`config.mk`:
```
export PLATFORM = ihp-sg13g2
export DESIGN_NAME = alu_response_misr
export DESIGN_NICKNAME = d
export VERILOG_FILES = /design/src/rtl/alu_response_misr.sv
export SDC_FILE = /design/constraint.sdc
export NUM_CORES = 1
export LEC_CHECK = 0
export BUFFER_PORTS_ARGS = -buffer_cell sg13g2_buf_2
export CAP_MARGIN = 20
export CORE_MARGIN = 35
export CORE_UTILIZATION = 53
export DETAILED_ROUTE_END_ITERATION = 10
export GPL_TIMING_DRIVEN = 0
export HOLD_SLACK_MARGIN = 0.15
export PLACE_DENSITY_LB_ADDON = 0.05
export SKIP_CTS_REPAIR_TIMING = 1
export SYNTH_ARGS = -nofsm -noshare
export SYNTH_HDL_FRONTEND = slang
export SYNTH_SLANG_ARGS = --single-unit
```
`constraint.sdc`:
```
create_clock -name clock -period 4.45 [get_ports clock]
set_input_delay 0.445 -clock clock [delete_from_list [all_inputs] [get_ports clock]]
set_output_delay 0.445 -clock clock [all_outputs]
set_load 0.01 [all_outputs]
```
`src/rtl/alu_response_misr.sv`:
```
// alu_response_misr: 32-bit MISR compactor for ALU responses with golden compare; define ALU_MISR_FLAGS_EN to fold status flags into the signature
module alu_response_misr #(
  parameter logic [31:0] SEED    = 32'hFFFF_FFFF,
  parameter logic [31:0] POLY    = 32'h04C1_1DB7,
  parameter int          COUNT_W = 16
) (
  input  logic               clock,
  input  logic               reset_n,
  input  logic               start,
  input  logic [COUNT_W-1:0] num_samples,
  input  logic [31:0]        golden,
  input  logic               in_valid,
  input  logic [31:0]        out,
  input  logic               overflow,
  input  logic               zero,
  input  logic               negative,
  output logic               in_ready,
  output logic [31:0]        signature,
  output logic [COUNT_W-1:0] sample_count,
  output logic               busy,
  output logic               done,
  output logic               pass
);
  typedef enum logic [1:0] {IDLE, RUN, DONE} state_t;
  state_t state_q, state_d;
  logic [31:0] sig_q, sig_d, gold_q, gold_d, data;
  logic [COUNT_W-1:0] cnt_q, cnt_d, num_q, num_d;
  logic busy_q, busy_d, done_q, done_d, pass_q, pass_d, rdy_q, rdy_d;
  logic launch, accept, last;
`ifdef ALU_MISR_FLAGS_EN
  assign data = out ^ {overflow, zero, negative, 29'b0};
`else
  logic unused_flags;
  assign unused_flags = overflow ^ zero ^ negative;
  assign data = out;
`endif
  assign launch = start && state_q != RUN;
  assign accept = in_valid && rdy_q;
  assign last = cnt_q == num_q - 1'b1;
  // next-state, signature fold, counters and registered status outputs
  always_comb begin
    state_d = launch ? (num_samples == '0 ? DONE : RUN) : (accept && last) ? DONE : state_q;
    sig_d   = launch ? SEED : accept ? ({sig_q[30:0], 1'b0} ^ (sig_q[31] ? POLY : 32'h0) ^ data) : sig_q;
    cnt_d   = launch ? '0 : accept ? cnt_q + 1'b1 : cnt_q;
    num_d   = launch ? num_samples : num_q;
    gold_d  = launch ? golden : gold_q;
    busy_d  = state_d == RUN;
    rdy_d   = state_d == RUN;
    done_d  = state_d == DONE;
    pass_d  = state_d == DONE && sig_d == gold_d;
  end
  // all state with asynchronous active-low reset
  always_ff @(posedge clock or negedge reset_n) begin
    if (!reset_n) begin
      state_q <= IDLE;
      sig_q   <= SEED;
      cnt_q   <= '0;
      num_q   <= '0;
      gold_q  <= '0;
      busy_q  <= 1'b0;
      rdy_q   <= 1'b0;
      done_q  <= 1'b0;
      pass_q  <= 1'b0;
    end else begin
      state_q <= state_d;
      sig_q   <= sig_d;
      cnt_q   <= cnt_d;
      num_q   <= num_d;
      gold_q  <= gold_d;
      busy_q  <= busy_d;
      rdy_q   <= rdy_d;
      done_q  <= done_d;
      pass_q  <= pass_d;
    end
  end
  assign in_ready     = rdy_q;
  assign signature    = sig_q;
  assign sample_count = cnt_q;
  assign busy         = busy_q;
  assign done         = done_q;
  assign pass         = pass_q;
endmodule

```
**After elaboration in Yosys (flattened, before gate mapping)**

Cells that the tools add are included.

- Memories: 0
- ROM bits: 0
- Output and inout port bits: 52
- Register bits after elaboration: 101
- RAM bits: 0
- Bits in latches: 0

- Div/mod/pow operators: 0
- Shifts and indexed selects: 0
- Magnitude comparators: 0
- Bitwise gates (word level): 2
- Eq/ne operators: 5
- $mul: 0
- Reduce and logical (&&, ||, !) cells: 6
- $add $sub $neg: 2
- Mux-type cells: 9

Operators with widths:

| kind | number |
|---|---|
| $mux 32 | 3 |
| $eq 32x32->1 | 1 |
| $mux 16 | 2 |
| $xor 32x27->32 | 1 |
| $xor 32x32->32 | 1 |
| $mux 27 | 1 |
| $add 16x1->16 const B | 1 |
| $eq 16x16->1 | 1 |
| $logic_not 16->1 | 1 |
| $sub 16x1->16 const B | 1 |
| $mux 2 | 3 |
| $logic_and 1x1->1 | 4 |
| $eq 2x1->1 const B | 1 |
| $eq 2x2->1 const B | 1 |
| $ne 2x1->1 const B | 1 |
| $reduce_bool 2->1 | 1 |

**Depth between registers and ports, before layout**

- Word-level depth: 7
- Gate-level depth with buffers: 11
- Mapped depth without buffers: 8

**Worst setup path before layout**

OpenSTA, ideal clock, no wires.

- Path type: input port to flip-flop
- From: input start
- To: register pass_q (netlist: pass)
- Required time: 4.330 ns
- Slack: 2.656 ns
- Arrival time: 1.674 ns
- Path buffers: 2
- Stages: 9
- Cells stage by stage: buf_1 > nand2_1 > buf_1 > mux2_1 > xnor2_1 > nor4_1 > nand4_1 > nor4_1 > and4_1

- Longest elaborated chain between the ends: 4

RTL lines:

| element | RTL line | source |
|---|---|---|
| start: declaration | 9 | `input logic start,` |
| $logic_and 1x1->1 | 37 | `assign launch = start && state_q != RUN;` |
| $mux 32 | 46 | `gold_d = launch ? golden : gold_q;` |
| named net gold_d[27] | 26 | `logic [31:0] sig_q, sig_d, gold_q, gold_d, data;` |
| $eq 32x32->1 | 50 | `pass_d = state_d == DONE && sig_d == gold_d;` |
| $logic_and 1x1->1 | 50 |  |
| named net pass_d | 28 | `logic busy_q, busy_d, done_q, done_d, pass_q, pass_d, rdy_q, rdy_d;` |
| end signal: assignment | 73 | `pass_q <= pass_d;` |
| end: declaration | 28 |  |

The timed path passes the listed nets, and every way through them passes these cells.
A chain may end at the register's enable or synchronous reset.

**Final worst setup path**

- From: register state_q[0]
- To: register pass_q (netlist: pass)

- Longest elaborated chain between the ends: 5

RTL lines:

| element | RTL line | source |
|---|---|---|
| start: declaration | 25 | `state_t state_q, state_d;` |
| start signal: assignment | 65 | `state_q <= state_d;` |
| $ne 2x1->1 | 37 |  |
| $logic_and 1x1->1 | 37 |  |
| $mux 32, or another cell as far along | 43 | `sig_d = launch ? SEED : accept ? ({sig_q[30:0], 1'b0} ^ (sig_q[31] ? POLY : 32'h0) ^ data) : sig_q;` |
| $eq 32x32->1 / $eq 2x2->1 (equally long branches) | 50 |  |
| $logic_and 1x1->1 * | 50 |  |
| named net pass_d | 28 |  |

Mark *: on every way through the listed nets, which the timed path passes. The rest lies on a longest branch.

==> impl_metrics.tcl <==
set metrics [dict create \
    status "finished, violations left" \
    violations "max-fanout violations" \
    crit_path_start_kind "flip-flop" \
    cp.arrival_ns 2.55 \
    synth_commonest_cells "dfrbpq_1, xnor2_1, mux2_1" \
    finalCritPeriodShare 0.525 \
    worst-path-max-fanout 8 \
    ir_drop_mv 2.88 \
    drt_iter0_drc 241 \
    slew_headroom 0.855 \
    worstPathRequired_ns 4.67 \
    antenna_left 0 \
    num_rows 35 \
    synth_nets 613 \
    synthXorXnorAreaFrac 0.152 \
    clock-sinks 101 \
    ys_seq_area_frac 0.499 \
    grt_max_degree 17 \
    power-per-cell-area_nw_per_um2 273 \
    via_per_inst 6.04 \
    drtPass1Iterations 4 \
    cp_slowest_cell "buf_1" \
    fill_cells 894 \
    endpoint_kind "flip-flop" \
    synth_cells 526 \
    drv_cap 0 \
    hold_viol 0 \
    leakage_nw 460 \
    dieArea_um2 42700 \
    fin_tns_setup_ns 0 \
    initial_utilization 0.549 \
    setup_ws_ns 2.12 \
    hp-class "input pin to flip-flop" \
    synthSimpleGateAreaFrac 0.135 \
    netlist_area_um2 9910 \
    place.gp.congestion 0.555 \
    diodes 0 \
    ys.flop_type "dfrbpq_1" \
    grt.total_usage 0.0768 \
    portBuffers 134 \
    placed_cells 699 \
    cts_made_buffers 17 \
    worst-setup-path-type "flip-flop to flip-flop" \
    yosysMostFrequentCell "dfrbpq_1" \
    drv_fanout 1 \
    routed_wl_mm 24.7 \
    muxShareOfSynthArea 0.0954 \
    n_tap_cell 0 \
    die_w_um 207 \
    fin_skew_ns 0.00486 \
    path_cells "nand2b_1 -> nand2_1 -> buf_1 -> buf_1 -> buf_1 -> buf_1 -> o21ai_1 -> a21oi_1 -> xor2_1 -> nand4_1 -> nor3_1 -> and4_1" \
    cp.buffers_inverters 4 \
    fin_util 0.658 \
    syn-mean-instance-area_um2 18.8 \
    post-dp-hpwl_mm 20.4 \
    worstMarginPinSlew_ns 0.363 \
    critical_path.top_delay_family "buffers and inverters" \
    cts_buffer_depth 2 \
    htreeDepth 4 \
    overflow 0 \
    drc 0 \
    slowest_delay_ns 0.27 \
    synth_comb_area_leader "XOR/XNOR gates" \
    cts-root-buf "buf_4" \
    syn2layout_area_growth_pct 19.7 \
    rsz0062_at_grt "no" \
    worst_path_most_repeated_cell "buf_1" \
    yosys_warnings 1 \
    ys_types 32 \
    ios 139 \
    drive_gt1_frac 0.226 \
    final.min_clock_period_ns 2.33 \
    grt_pass1_vias 4763 \
    post-place-ws_ns 1.86 \
    antenna_found_initial 0 \
    die_h_um 207 \
    synth_top_area_share 0.499 \
    setup_viol_count_final 0 \
    core-area_um2 18000 \
    slew_viol_final 0 \
    synth_compound_gate_area_share 0.0632 \
    max_freq_mhz 428 \
    synth_area_leaders "dfrbpq_1, xnor2_1, mux2_1" \
    vias 4390 \
    post_drt_wl_per_cell_um 34.0 \
    clk_pin_slew_ns 0.04 \
    synth_top_area_cell "dfrbpq_1" \
    cts_tree "built" \
    fin_nets 805 \
    fin_cells 727 \
    grt_first_pass_wirelength_mm 36.1 \
    synth-seq-cells 101 \
    clock_latency_ns 0.34 \
]
==> cell usage in the layout (no fill, tap or decap) <==
| master | count |
|---|---|
| nor2_1 | 40 |
| xnor2_1 | 79 |
| nor3_1 | 5 |
| inv_1 | 52 |
| and4_1 | 5 |
| xor2_1 | 25 |
| a22oi_1 | 1 |
| a21oi_1 | 12 |
| nor3_2 | 1 |
| nor4_1 | 14 |
| or3_1 | 1 |
| dfrbpq_1 | 101 |
| mux2_1 | 51 |
| nand4_1 | 14 |
| o21ai_1 | 21 |
| mux2_2 | 1 |
| or4_1 | 1 |
| and2_1 | 12 |
| nor2b_1 | 5 |
| and3_1 | 1 |
| buf_1 | 63 |
| nand2_1 | 16 |
| nand2b_1 | 7 |
| buf_8 | 21 |
| buf_2 | 134 |
| a21o_1 | 2 |
| nor4_2 | 3 |
| nand3_1 | 10 |
| a221oi_1 | 20 |
| buf_4 | 3 |
| or2_1 | 1 |
| nand3b_1 | 4 |
| and4_2 | 1 |
==> report_power, final <==
group / internal [W] / switching [W]
Sequential: 0.00162 / 0.000160
Clock: 0.000279 / 0.000234
Combinational: 0.000483 / 0.000463
Total: 0.00238 / 0.000857
==> layout make-up <==
| type | count | area [um2] | area share |
|---|---|---|---|
| sequential | 101 | 4950 | 0.417 |
| clock buffer | 17 | 392 | 0.0330 |
| inverter | 41 | 223 | 0.0188 |
| clock inverter | 11 | 59.9 | 0.00505 |
| timing repair buffer | 173 | 1500 | 0.126 |
| multi-input combinational | 353 | 4420 | 0.372 |
| buffer | 31 | 321 | 0.0271 |
==> stage by stage <==
step	cell area [um2]	power, W	hold WS (ns)
floorplan	9910	0.00239	0.287
global placement	11100	0.00269	0.301
detailed placement	11400	0.00273	0.309
CTS	11900	0.00325	0.271
global route	11900	0.00339	0.246
finish	11900	0.00324	0.280
==> registers in the layout, summed over array words and instances, names as in the netlist <==
register and count:
state_q 2, done 1, gold_q 32, signature 32, sample_count 16, num_q 16
in_ready 1, pass 1
==> final timing paths <==
check,startpoint,end,slack (ns),cells past startpoint
min,num_samples[9],num_q[9],0.28,3
max,state_q[0],pass,2.12,12
min in group asynchronous,reset_n,signature[11],0.65,3
max reg2reg,state_q[0],pass,2.12,12
min reg2reg,gold_q[21],gold_q[21],0.33,2
max in group asynchronous,reset_n,gold_q[15],3.33,5
==> routing by layer <==
layer	part of all wire	vias to the layer above	routed length (um)	GRT usage
Metal1	-	2276	-	-
Metal2	0.50	2041	12400	0.177
Metal3	0.48	73	11800	0.132
Metal4	0.020	0	491	0.00236
Metal5	0	-	0	0
==> logic make-up after synthesis <==
group	after synthesis
AO/OA/AOI/OAI	56
multiplexers	52
buffers and inverters	72
XOR/XNOR	104
flip-flops	101
AND/OR/NAND/NOR	141
==> tightest hold or removal path, cell delays in order <==
cell and delay (ns):
buf_2 0.06, nand2_1 0.03, o21ai_1 0.04
Power figures use the tool's default switching activity.
